## src/rtl/approx_err_monitor.sv

```systemverilog
// approx_err_monitor: two-stage error statistics (count, sum, max of |approx - exact|) for an approximate adder.
// Define APPROX_ERR_BIAS_EN to add the saturating signed-error accumulator sum_signed_err.
module approx_err_monitor #(
  parameter int WIDTH = 16,
  parameter int CNT_W = 32
) (
  input  logic                      clk,
  input  logic                      rst,
  input  logic                      start,
  input  logic [CNT_W-1:0]          num_samples,
  input  logic                      in_valid,
  output logic                      in_ready,
  input  logic [WIDTH-1:0]          in_a,
  input  logic [WIDTH-1:0]          in_b,
  input  logic [WIDTH:0]            approx_sum,
  output logic                      busy,
  output logic                      done,
  output logic [CNT_W-1:0]          sample_cnt,
  output logic [CNT_W-1:0]          err_cnt,
  output logic [WIDTH+CNT_W:0]      sum_abs_err,
`ifdef APPROX_ERR_BIAS_EN
  output logic signed [WIDTH+CNT_W+1:0] sum_signed_err,
`endif
  output logic [WIDTH:0]            max_abs_err
);
  localparam int SW = WIDTH + 1 + CNT_W;
  typedef enum logic [1:0] {IDLE, RUN, DRAIN, DONE} state_t;
  state_t state, state_nx;
  logic [CNT_W-1:0] n_lat, cnt_inc;
  logic [WIDTH:0] exact, abs_err, abs1;
  logic signed [WIDTH+1:0] err, err_neg;
  logic [SW:0] sum_ext;
  logic v1, accept, start_ok;
  always_comb begin
    exact = {1'b0, in_a} + {1'b0, in_b};
    err = $signed({1'b0, approx_sum}) - $signed({1'b0, exact});
    err_neg = -err;
    abs_err = err[WIDTH+1] ? err_neg[WIDTH:0] : err[WIDTH:0];
    accept = in_valid && state == RUN;
    start_ok = start && (state == IDLE || state == DONE);
    cnt_inc = sample_cnt + CNT_W'(1);
    sum_ext = {1'b0, sum_abs_err} + {{(CNT_W+1){1'b0}}, abs1};
    state_nx = start_ok ? (num_samples == '0 ? DRAIN : RUN)
             : (accept && cnt_inc == n_lat) ? DRAIN
             : (state == DRAIN && !v1) ? DONE : state;
  end
  always_ff @(posedge clk) begin
    if (rst) begin
      state <= IDLE;
      n_lat <= '0;
      v1 <= 1'b0;
      abs1 <= '0;
      sample_cnt <= '0;
      err_cnt <= '0;
      sum_abs_err <= '0;
      max_abs_err <= '0;
    end else begin
      state <= state_nx;
      v1 <= accept;
      abs1 <= abs_err;
      if (start_ok) begin
        n_lat <= num_samples;
        sample_cnt <= '0;
        err_cnt <= '0;
        sum_abs_err <= '0;
        max_abs_err <= '0;
      end else begin
        if (accept) sample_cnt <= cnt_inc;
        if (v1) begin
          sum_abs_err <= sum_ext[SW] ? '1 : sum_ext[SW-1:0];
          if (abs1 != '0 && !(&err_cnt)) err_cnt <= err_cnt + CNT_W'(1);
          if (abs1 > max_abs_err) max_abs_err <= abs1;
        end
      end
    end
  end
`ifdef APPROX_ERR_BIAS_EN
  localparam int SSW = WIDTH + 2 + CNT_W;
  logic signed [WIDTH+1:0] err1;
  logic [SSW:0] ssum_ext;
  always_comb ssum_ext = {sum_signed_err[SSW-1], sum_signed_err} + {{(CNT_W+1){err1[WIDTH+1]}}, err1};
  // a sign disagreement between the guard bit and the top bit means the add overflowed
  always_ff @(posedge clk) begin
    if (rst) begin
      err1 <= '0;
      sum_signed_err <= '0;
    end else begin
      err1 <= err;
      if (start_ok) sum_signed_err <= '0;
      else if (v1) sum_signed_err <= (ssum_ext[SSW] != ssum_ext[SSW-1])
        ? (ssum_ext[SSW] ? {1'b1, {(SSW-1){1'b0}}} : {1'b0, {(SSW-1){1'b1}}})
        : ssum_ext[SSW-1:0];
    end
  end
`endif
  assign in_ready = state == RUN;
  assign busy = state == RUN || state == DRAIN;
  assign done = state == DONE;
endmodule

```

## config.mk

```make
export PLATFORM = ihp-sg13g2
export DESIGN_NAME = approx_err_monitor
export DESIGN_NICKNAME = d
export VERILOG_FILES = /design/src/rtl/approx_err_monitor.sv
export SDC_FILE = /design/constraint.sdc
export NUM_CORES = 1
export LEC_CHECK = 0
export BUFFER_PORTS_ARGS = -buffer_cell sg13g2_buf_4
export CAP_MARGIN = 20
export CORE_AREA = 18 18 238 241
export DETAILED_ROUTE_END_ITERATION = 12
export DIE_AREA = 0 0 256 259
export PLACE_DENSITY = 0.75
export SYNTH_ARGS = -nofsm -noshare
export SYNTH_HDL_FRONTEND = slang
export SYNTH_SLANG_ARGS = --single-unit
```

## constraint.sdc

```tcl
create_clock -name clk -period 2.4 [get_ports clk]
set_input_delay 0.24 -clock clk [delete_from_list [all_inputs] [get_ports clk]]
set_output_delay 0.24 -clock clk [all_outputs]
set_load 0.01 [all_outputs]
```

; Yosys cells after proc, flatten, opt, wreduce, memory -nomap -nowiden
; Cells that the tools add are included.
; Widths: inputs -> output; s select.
[totals]
word_cells = 42
inputBits = 85
out_inout_bits = 133
regBits = 182
[classes]
eq_ne = 4
n_addsub = 6
n_lt_le_gt_ge = 1
reduce_logical = 17
muxes = 6
[ops]
columns = operator, count
row1 = $add 32x1->32 const B, 2
row2 = $add 49x17->50, 1
row3 = $mux 49, 1
row4 = $eq 32x32->1, 1
row5 = $logic_not 32->1, 1
row6 = $reduce_and 32->1, 1
row7 = $sub 17x17->18, 1
row8 = $add 16x16->17, 1
row9 = $gt 17x17->1, 1
row10 = $mux 17, 1
row11 = $neg 17->17, 1
row12 = $reduce_bool 17->1, 1
row13 = $mux 2, 4
row14 = $logic_and 1x1->1, 5
row15 = $eq 2x2->1 const B, 2
row16 = $reduce_and 2->1, 2
row17 = $reduce_bool 3->1, 1
row18 = $eq 2x1->1 const B, 1
row19 = $logic_not 1->1, 2
row20 = $logic_not 2->1, 1
row21 = $logic_or 1x1->1, 2
row22 = $reduce_or 2->1, 1

; Longest topological paths before layout
; Gate-level depths: netlist of the first run.
[depth]
depth_word = 5
mapped_depth = 20
depth_no_buf = 13

; Worst setup path before layout of the first run
; OpenSTA, ideal clock, no wires.
[synth_path]
path_kind = flip-flop to flip-flop
startpoint = register sample_cnt[2]
endpoint = register state[0]
setup_time_ps = 119
t_arrival_ps = 2330
synth_period_minus_slack_ps = 2449
setup_slack_ps = -49
stages_incl_launch_ff = 21
required_ps = 2281
path_buffers = 7
cell_sequence = dfrbpq_1 buf_8 and4_1 buf_8 nand4_1 buf_4 nor3_2 buf_8 nand3_1 buf_2 nor3_2 and4_1 buf_2 and2_1 buf_2 nand4_1 xor2_1 nand2_1 o21ai_1 nand3_1 a21o_1
[synth_via]
elab_chain_cells = 5
elab_cells_between_ends = 6
classes_between = add/sub: 1 / eq/ne: 1 / mux: 2 / reduce/logical: 2
[synth_rtl]
columns = element, line
row1 = from (decl), 18  ; output logic [CNT_W-1:0] sample_cnt,
row2 = from (signal assigned), 68  ; if (accept) sample_cnt <= cnt_inc;
row3 = $add 32x1->32 (*), 41  ; cnt_inc = sample_cnt + CNT_W'(1);
row4 = $eq 32x32->1 (*), 44  ; : (accept && cnt_inc == n_lat) ? DRAIN
row5 = $logic_and 1x1->1 (*), 44
row6 = $mux 2, 44
row7 = $mux 2, 43  ; state_nx = start_ok ? (num_samples == '0 ? DRAIN : RUN)
row8 = to (signal assigned), 58  ; state <= state_nx;
row9 = to (decl), 28  ; state_t state, state_nx;
; Every way passes the cells marked *; elsewhere a longest branch is shown, timed or not.
; A chain may end at the register's enable or synchronous reset.

; Final worst setup path of the first run
[layout_path]
startpoint = register sum_abs_err[24]
endpoint = register sum_abs_err[31]
[layout_via]
elab_chain_cells = 2
[layout_rtl]
columns = element, line
row1 = from (decl), 20  ; output logic [WIDTH+CNT_W:0] sum_abs_err,
row2 = from (signal assigned), 70  ; sum_abs_err <= sum_ext[SW] ? '1 : sum_ext[SW-1:0];
row3 = $add 49x17->50, 42  ; sum_ext = {1'b0, sum_abs_err} + {{(CNT_W+1){1'b0}}, abs1};
row4 = $mux 49, 70
; Every way passes these cells.

==> results of run 1 <==
registers in the layout (all words and copies together), names as in the netlist:
name,flops
v1,1
sum_abs_err,49
err_cnt,32
sample_cnt,32
abs1,17
n_lat,32
max_abs_err,17
state,2
cells by family after synthesis:
logic type,after synthesis
mux,8
other cells,1
xor+xnor,229
simple gates,716
buf+inv,240
compound gates,311
flops,182
cell type report:
cell class,instances,area (µm²),share of cell area [%]
inverters,57,310,1.05
clock buffers,50,1510,5.09
clock inverters,10,54.4,0.183
multi-input cells,1264,13000,43.7
tie cells,182,1320,4.45
repair buffers,391,4580,15.4
flip-flops and latches,182,8930,30.1
worst reg2reg max path, stage delays in order, from the launching register on:
cell	delay (ns)
dfrbpq_1	0.19
and4_1	0.19
nand4_1	0.17
buf_1	0.12
buf_1	0.06
buf_1	0.06
buf_1	0.06
buf_1	0.07
buf_1	0.07
buf_1	0.07
buf_1	0.07
buf_1	0.07
buf_1	0.08
buf_1	0.09
buf_1	0.08
buf_1	0.07
buf_1	0.08
buf_1	0.08
buf_1	0.06
buf_1	0.06
buf_1	0.07
buf_1	0.06
buf_1	0.07
buf_1	0.07
o21ai_1	0.12
nand2b_1	0.10
a21oi_2	0.06
what timing repair did:
item | in CTS | in global routing
gates resized for setup | 0 | 15
hold endpoints to repair | 0 | 6
hold buffers | 0 | 6
setup buffers | 0 | 39
setup endpoints to repair | 0 | 51
final timing paths:
| check | slack (ns) | endpoint | cells past startpoint | startpoint |
|---|---|---|---|---|
| worst max register to register | -0.06 | sum_abs_err[31] | 26 | sum_abs_err[24] |
| worst max-delay path | -0.06 | sum_abs_err[31] | 26 | sum_abs_err[24] |
| worst min register to register | 0.30 | n_lat[11] | 2 | n_lat[11] |
| worst min-delay path | 0.05 | n_lat[13] | 3 | num_samples[13] |
routing by layer:
metal	vias up	global-route usage, %
Metal1	6406	-
Metal2	5313	24.5
Metal3	256	15.1
Metal4	2	0.126
Metal5	-	0
power breakdown:
| part | switching (W) | total, W | internal (W) |
|---|---|---|---|
| Combinational | 0.000967 | 0.00170 | 0.000735 |
| Clock | 0.000999 | 0.00300 | 0.00200 |
| Sequential | 0.000164 | 0.00453 | 0.00437 |
placed cells by master (no fill, tap or decap), types with 8 or more instances in the layout:
master,instances
xor2_1,80
tiehi,182
nor4_1,29
nand4_1,33
dfrbpq_2,8
xnor2_1,149
nand3_1,49
dfrbpq_1,174
mux2_1,8
o21ai_1,82
nand2b_1,65
buf_16,16
nor3_1,32
or2_1,17
inv_1,67
buf_8,36
a22oi_1,20
nand2_1,185
and3_1,14
and2_1,31
a21oi_2,43
buf_1,148
nor2_1,174
buf_2,13
a21o_1,21
a21oi_1,120
nor2b_1,47
buf_4,222
or3_1,9
and4_1,9
a221oi_1,24
metrics by stage:
step                      cell area (µm²)  utilization (%)  instances
after floorplan                     25300                -       1868
after CTS                           29200             60.8       2092
after detailed placement            27700             57.5       2032
final                               29700             61.7       2136
after global placement              27700             57.5       2032
after global routing                29700             61.7       2136
==> run_results.csv, run 1 <==
group,metric,value,unit
logic_synthesis,synth_comb_area_leader,"simple AND/OR/NAND/NOR gates",
floorplanning,die_x,256,µm
timing,skew,0.0256,ns
clock_tree,clock_sink_count,182,
setup_path,cp.required,2.67,ns
global_route,grt_max_degree,17,
logic_synthesis,synth-compound-area-share,13.8,%
timing,tns,-0.0561,ns
drt,first_pass_iters,6,
timing,setup_viol,1,
drt,routed.top_layer,"Metal5",
timing,finalWorstSetupSlack,-0.0561,ns
status,outcome,"complete, but fails checks",
setup_path,cp_top_family,"buffers and inverters",
placement,io_buffer_count,217,
logic_synthesis,netlist_area,24000,µm²
logic_synthesis,yosys.area_share.xor_xnor,13.9,%
global_route,grt_pass1_wl,77200,µm
drt,drtIter0Drc,665,
setup_path,path_buf_inv,21,
timing,drv_fanout,1,
logic_synthesis,ys.flop_type,"dfrbpq_1",
drt,routed-via-count,11977,
clock_tree,clkTransAtPathRegs,0.03,ns
floorplanning,rows,58,
placement,dp_slack,-0.0734,ns
pwr,p_per_area,311,nW/µm²
drt,remaining_drc_errors,0,
floorplanning,start_util,49.8,%
logic_synthesis,synth_warnings,1,
setup_path,slowest_delay,0.19,ns
clock_tree,cts_buffers,49,
cells_and_area,fillCellCount,2532,
drt,routed_via_density,5.61,
clock_tree,cts_buffer_depth,3,
timing,timing.fmax,0.407,GHz
flow_run,max_cap_violations,0,
placement,post-dp-hpwl,39400,µm
pwr,p_total,0.00923,W
cells_and_area,num_antenna_cells,0,
drt,postRouteAntennaNets,0,
clock_tree,cts_root_buf,"buf_8",
logic_synthesis,synth_mux_area_share,0.606,%
clock_tree,htreeDepth,5,
logic_synthesis,synthCells,1687,
timing,slew_headroom,87.1,%
logic_synthesis,synth_most_common_cell,"nand2_1",
logic_synthesis,avgSynthCellArea,14.2,µm²
cells_and_area,nNetsFinal,2212,
timing,min_period,2.46,ns
setup_path,arrival,2.72,ns
timing,tightest_slew,0.322,ns
placement,gp_congestion,0.512,
setup_path,critPathSlowestCell,"dfrbpq_1",
worst_hold_path,hold_path_class,"primary input to flip-flop",
cells_and_area,drive_above_1_share,16.4,%
global_route,grt_pass1_vias,11920,
timing,post-route-period-util,102,%
timing,finalHoldViolations,0,
drt,wl_per_cell,23.4,µm
global_route,antenna_found_initial,0,
timing,whs,0.0479,ns
logic_synthesis,synth_top_area_share,37.2,%
logic_synthesis,yosysTopAreaCell,"dfrbpq_1",
drt,wl_metal3,21400,µm
drt,route.metal4.wl,1360,µm
floorplanning,die_h,259,µm
cells_and_area,synthToLayoutAreaGrowth,23.8,%
clock_tree,clk_latency,0.39,ns
global_route,grt_usage,9.67,%
setup_path,cp_common_cell,"buf_1",
pwr,ir_drop,0.00549,V
logic_synthesis,ys_top_cells_by_area,"dfrbpq_1 (37%), xnor2_1 (9.0%), nand2_1 (5.6%)",
drt,routed_wl,50000,µm
floorplanning,taps,0,
global_route,overflow,0,
logic_synthesis,ys_ff_latch,182,
pwr,leakage,1340,nW
timing,report.final.slew_viol_count,0,
status,violations,"fanout limit, setup timing",
drt,metal2Wirelength,27200,µm
setup_path,crit_path_start_kind,"flip-flop",
setup_path,endpoint_kind,"flip-flop",
floorplanning,io_pins,218,
logic_synthesis,seq_area_frac_synth,37.2,%
logic_synthesis,synthSimpleGateAreaFrac,25.8,%
setup_path,path_class,"flip-flop to flip-flop",
floorplanning,dieArea,66300,µm²
floorplanning,core,48100,µm²
logic_synthesis,yosysUniqueCellTypes,37,
timing,rsz0062_at_grt,"true",
logic_synthesis,synth_common_cells,"nand2_1 (185), dfrbpq_1 (182), nor2_1 (175)",
setup_path,path_max_fanout,3,
clock_tree,cts_tree,"built",
(Power assumes the default switching activity.)
==> run 2, diff against run 1 <==
--- a/config.mk
+++ b/config.mk
@@ -5,12 +5,12 @@
 export SDC_FILE = /design/constraint.sdc
 export NUM_CORES = 1
 export LEC_CHECK = 0
-export BUFFER_PORTS_ARGS = -buffer_cell sg13g2_buf_4
 export CAP_MARGIN = 20
 export CORE_AREA = 18 18 238 241
 export DETAILED_ROUTE_END_ITERATION = 12
 export DIE_AREA = 0 0 256 259
-export PLACE_DENSITY = 0.75
+export DONT_BUFFER_PORTS = 1
+export PLACE_DENSITY = 0.7
 export SYNTH_ARGS = -nofsm -noshare
 export SYNTH_HDL_FRONTEND = slang
 export SYNTH_SLANG_ARGS = --single-unit
==> constraint.sdc (replaced) <==
create_clock -name clk -period 2.05 [get_ports clk]
set_input_delay 0.205 -clock clk [delete_from_list [all_inputs] [get_ports clk]]
set_output_delay 0.205 -clock clk [all_outputs]
set_load 0.01 [all_outputs]
==> run_results.csv, run 2 (synthesized netlist as in run 1, its figures left out) <==
group,metric,value,unit
timing,rsz0062_at_grt,"true",
global_route,overflow,0,
global_route,grt_pass1_vias,12028,
cells_and_area,largest_register_ffs,49,
timing,setup_viol,62,
setup_path,cp.required,2.30,ns
pwr,power_frac_seq,47.9,%
setup_path,critPathSlowestCell,"nand4_1",
setup_path,worstPathCellList,"and4_1, nand4_1, buf_2, nor3_2, buf_4, and2_1, and2_1, nand4_1, buf_1, xnor2_1, nand4_1, nor4_2, nand3_1, buf_4, a21o_1",
worst_hold_path,worstHoldStart,"rst",
floorplanning,rows,58,
cells_and_area,fin_util,60.8,%
floorplanning,dieArea,66300,µm²
floorplanning,start_util,49.8,%
cells_and_area,layout_common_cells,"buf_1 (277), tiehi (182), dfrbpq_1 (174)",
setup_path,path_class,"flip-flop to flip-flop",
status,violations,"fanout limit, setup timing",
pwr,p_switching,0.00258,W
timing,finalWorstSetupSlack,-0.263,ns
drt,wl_per_cell,24.3,µm
clock_tree,clock_sink_count,182,
pwr,p_comb_share,19.9,%
drt,routed-via-count,12017,
timing,tightest_slew,0.358,ns
floorplanning,core,48100,µm²
setup_path,endpoint_kind,"flip-flop",
placement,gp_congestion,0.552,
clock_tree,htreeDepth,5,
cells_and_area,postLayoutCellArea,29200,µm²
cells_and_area,nNetsFinal,2195,
cells_and_area,num_antenna_cells,0,
timing,report.final.slew_viol_count,0,
timing,finalHoldViolations,0,
clock_tree,clk_latency,0.38,ns
setup_path,setup.worst_path.start,"sample_cnt[3]",
timing,drv_fanout,1,
cells_and_area,synthToLayoutAreaGrowth,22.0,%
worst_hold_path,hold_path_class,"primary input to flip-flop",
timing,slew_headroom,85.7,%
global_route,grt_pass1_wl,79100,µm
placement,io_buffer_count,0,
setup_path,cp_common_cell,"nand4_1",
drt,metal2Wirelength,27400,µm
cells_and_area,regMostFlops,"sum_abs_err",
floorplanning,taps,0,
drt,routed_wl,51500,µm
setup_path,crit_path_start_kind,"flip-flop",
drt,wl_metal3,22500,µm
drt,routed_via_density,5.67,
clock_tree,cts_root_buf,"buf_8",
clock_tree,cts_tree,"built",
drt,postRouteAntennaNets,0,
drt,remaining_drc_errors,0,
drt,drtIter0Drc,593,
clock_tree,cts_buffers,49,
placement,place_area,26100,µm²
setup_path,r2r_start,"sample_cnt[3]",
global_route,antenna_found_initial,0,
cells_and_area,final_common_cell,"buf_1",
global_route,grt_max_degree,49,
timing,min_period,2.31,ns
floorplanning,die_x,256,µm
cells_and_area,fillCellCount,2599,
cells_and_area,drive_above_1_share,11.1,%
global_route,grt_usage,9.97,%
timing,timing.fmax,0.432,GHz
floorplanning,die_h,259,µm
timing,skew,0.0172,ns
drt,route.metal4.wl,1570,µm
placement,place_inst,1988,
pwr,p_per_area,376,nW/µm²
placement,post-dp-hpwl,39200,µm
floorplanning,io_pins,218,
cells_and_area,finalNonFillerCells,2121,
clock_tree,cts_buffer_depth,3,
pwr,ir_drop,0.0150,V
pwr,internal-power,0.00843,W
status,outcome,"complete, but fails checks",
timing,post-route-period-util,113,%
placement,dp_slack,-0.270,ns
setup_path,slowest_delay,0.23,ns
cells_and_area,area.sequential,8930,µm²
setup_path,path_max_fanout,7,
cells_and_area,multi_input_comb_area,13200,µm²
pwr,leakage,1330,nW
setup_path,arrival,2.56,ns
flow_run,max_cap_violations,0,
clock_tree,clkTransAtPathRegs,0.03,ns
pwr,pwr-share-clk,32.2,%
pwr,switching_share,23.4,%
drt,first_pass_iters,5,
==> run 2: cell types whose count changed in the layout (fill, tap and decap cells not counted), moves of 14 or more <==
cell	previous run	this run
buf_8	36	53
a21oi_1	120	99
nand2_1	185	165
buf_4	222	6
buf_2	13	27
a21oi_2	43	64
buf_1	148	277
nand2_2	1	21
dlygate4sd3_1	6	37
==> run 2: per-stage QoR <==
step / power, W / setup TNS [ns] / hold slack (ns)
detailed placement: 0.00735 / -9.97 / 0.283
floorplan: 0.00685 / -8.00 / 0.278
finish: 0.0110 / -8.14 / 0.00572
global route: 0.0115 / -20.80 / 0.0123
CTS: 0.0110 / -4.15 / 0.0145
global placement: 0.00728 / -6.97 / 0.278
==> run 2: worst paths after layout <==
path	slack [ns]	endpoint	depth (start not counted)
max	-0.26	state[0]	15
min	0.006	abs1[12]	2
max reg2reg	-0.26	state[0]	15
min reg2reg	0.31	n_lat[3]	2
==> run 2: what timing repair did <==
item,4_1_cts,5_1_grt
hold buffers,37,0
pin swaps,31,31
setup endpoints to repair,62,79
gates resized for setup,50,45
setup buffers,20,30
hold endpoints to repair,48,0
==> run 2: cell type report <==
class / instances / area share [%]
clock buffer: 52 / 5.22
inverter: 57 / 1.06
multi-input combinational: 1264 / 45.3
tie: 182 / 4.52
clock inverter: 10 / 0.186
sequential: 182 / 30.5
timing repair buffer: 374 / 13.2
==> run 2: power groups by stage <==
stage	Clock, W	Sequential, W	Combinational, W
detailed placement	0	0.00532	0.00203
global placement	0	0.00531	0.00197
finish	0.00355	0.00528	0.00219
global route	0.00377	0.00530	0.00243
floorplan	0	0.00521	0.00164
CTS	0.00360	0.00528	0.00214
==> run 2: critical path, delay by kind of cell, from the launching register on <==
| kind | cells | cell delay [ns] |
|---|---|---|
| simple gates | 9 | 1.33 |
| buf+inv | 4 | 0.50 |
| flops | 1 | 0.18 |
| compound gates | 1 | 0.11 |
| xor+xnor | 1 | 0.07 |
==> run 2: layer usage <==
| metal | part of all wire [%] | global-route usage, % | vias to the layer above |
|---|---|---|---|
| Metal1 | - | - | 6395 |
| Metal2 | 53 | 25.0 | 5338 |
| Metal3 | 44 | 15.8 | 280 |
| Metal4 | 3.1 | 0.126 | 4 |
| Metal5 | 0.035 | 0 | - |
==> run 3, diff against run 2 <==
--- a/config.mk
+++ b/config.mk
@@ -11,6 +11,7 @@
 export DIE_AREA = 0 0 256 259
 export DONT_BUFFER_PORTS = 1
 export PLACE_DENSITY = 0.7
+export SETUP_SLACK_MARGIN = 0.5
 export SYNTH_ARGS = -nofsm -noshare
 export SYNTH_HDL_FRONTEND = slang
 export SYNTH_SLANG_ARGS = --single-unit
==> run_results.csv, run 3 (synthesized netlist as in run 1, its figures left out) <==
group,metric,value,unit
pwr,ir_drop,0.0111,V
drt,first_pass_iters,5,
placement,gp_congestion,0.567,
cells_and_area,regMostFlops,"sum_abs_err",
global_route,grt_pass1_wl,81900,µm
worst_hold_path,worstHoldStart,"rst",
pwr,power_frac_seq,46.9,%
floorplanning,taps,0,
timing,skew,0.0184,ns
setup_path,crit_path_start_kind,"flip-flop",
setup_path,regToRegSetupSlack,-0.16,ns
timing,post-route-period-util,108,%
pwr,p_per_area,373,nW/µm²
setup_path,setup.worst_path.start,"sum_abs_err[0]",
clock_tree,cts_buffer_depth,3,
clock_tree,cts_root_buf,"buf_8",
timing,whs,0.111,ns
cells_and_area,layout_common_cells,"buf_1 (320), tiehi (182), dfrbpq_1 (168)",
setup_path,arrival,2.47,ns
floorplanning,start_util,49.8,%
flow_run,max_cap_violations,0,
timing,rsz0062_at_grt,"true",
drt,routed_via_density,5.70,
timing,setup_viol,49,
pwr,p_total,0.0113,W
clock_tree,cts_tree,"built",
clock_tree,clk_latency,0.38,ns
cells_and_area,nNetsFinal,2274,
setup_path,rr_worst_depth,18,
timing,finalHoldViolations,0,
pwr,p_comb_share,21.6,%
drt,routed-via-count,12513,
pwr,p_switching,0.00268,W
floorplanning,rows,58,
floorplanning,die_h,259,µm
worst_hold_path,hold_path_depth,2,
clock_tree,clkTransAtPathRegs,0.03,ns
placement,io_buffer_count,0,
pwr,switching_share,23.8,%
floorplanning,io_pins,218,
timing,slew_headroom,84.4,%
global_route,grt_pass1_vias,12177,
cells_and_area,drive_above_1_share,14.4,%
placement,dp_slack,-0.220,ns
timing,drv_fanout,1,
worst_hold_path,hold_path_class,"primary input to flip-flop",
setup_path,path_max_fanout,4,
drt,postRouteAntennaNets,0,
setup_path,endpoint_kind,"flip-flop",
pwr,leakage,1310,nW
pwr,pwr-share-clk,31.5,%
drt,wl_per_cell,24.6,µm
global_route,antenna_found_initial,0,
placement,place_area,26200,µm²
global_route,overflow,0,
setup_path,cp.required,2.31,ns
timing,tns,-6.19,ns
setup_path,path_class,"flip-flop to flip-flop",
pwr,internal-power,0.00859,W
timing,min_period,2.21,ns
status,violations,"fanout limit, setup timing",
global_route,grt_max_degree,51,
floorplanning,core,48100,µm²
cells_and_area,postLayoutCellArea,30200,µm²
clock_tree,htreeDepth,5,
timing,timing.fmax,0.453,GHz
status,outcome,"complete, but fails checks",
timing,tightest_slew,0.391,ns
clock_tree,cts_buffers,49,
drt,routed_wl,54000,µm
timing,report.final.slew_viol_count,0,
setup_path,r2r_start,"sum_abs_err[0]",
cells_and_area,largest_register_ffs,49,
placement,post-dp-hpwl,40000,µm
cells_and_area,synthToLayoutAreaGrowth,26.0,%
drt,remaining_drc_errors,0,
drt,drtIter0Drc,845,
worst_hold_path,holdPathEnd,"sum_abs_err[44]",
setup_path,timing.rr.end,"sum_abs_err[47]",
timing,finalWorstSetupSlack,-0.159,ns
floorplanning,dieArea,66300,µm²
global_route,grt_usage,10.4,%
clock_tree,clock_sink_count,182,
cells_and_area,num_antenna_cells,0,
cells_and_area,final_common_cell,"buf_1",
floorplanning,die_x,256,µm
-- run 3: critical path, cell delays in order (launching register included) --
cell	delay, ns
dfrbpq_2	0.20
nand3_1	0.11
a221oi_1	0.20
o21ai_1	0.15
a21oi_2	0.13
o21ai_1	0.09
a21oi_2	0.08
a21o_1	0.13
a21o_2	0.14
nand4_1	0.16
nor2_2	0.10
nand3_1	0.11
buf_1	0.10
buf_1	0.06
buf_1	0.06
buf_1	0.06
buf_2	0.08
o21ai_1	0.08
nor2_1	0.04
-- run 3: power groups by stage --
stage	registers (W)	clock network (W)	logic, W
finish	0.00528	0.00355	0.00244
global route	0.00530	0.00378	0.00270
CTS	0.00528	0.00360	0.00229
detailed placement	0.00532	0	0.00204
global placement	0.00532	0	0.00199
floorplan	0.00521	0	0.00167
-- run 3: area by class of cell --
| class | instances | area (µm²) |
|---|---|---|
| sequential | 182 | 8940 |
| clock inverter | 10 | 54.4 |
| fill | 2483 | 17900 |
| tie | 182 | 1320 |
| timing repair buffer | 453 | 4620 |
| inverter | 57 | 312 |
| multi-input combinational | 1264 | 13400 |
| clock buffer | 49 | 1500 |
-- run 3: repair_timing --
item / CTS / global route
hold endpoints to repair: 50 / 0
gates resized for setup: 92 / 56
pin swaps: 73 / 44
endpoints found under the setup margin: 122 / 137
setup buffers: 80 / 30
hold buffers: 35 / 0
-- run 3: how the worst max path moves through the flow --
stage / end / slack, ns / depth (start not counted)
2_1_floorplan: state[0] / -0.29 / 20
3_3_place_gp: abs1[3] / -0.15 / 17
3_5_place_dp: abs1[3] / -0.22 / 17
4_1_cts: sum_abs_err[5] / -0.09 / 14
5_1_grt: sum_abs_err[47] / -0.36 / 18
6_report: sum_abs_err[47] / -0.16 / 18
-- run 3: stage by stage --
stage	instances	util [%]
CTS	2158	61.2
global route	2197	62.7
floorplan	1868	-
detailed placement	1984	54.5
global placement	1984	54.5
finish	2197	62.7
-- run 3: metal layers --
| layer | global-route usage, % | wire, µm |
|---|---|---|
| Metal2 | 26.3 | 28700 |
| Metal3 | 16.4 | 23500 |
| Metal4 | 0.139 | 1820 |
| Metal5 | 0 | 0 |
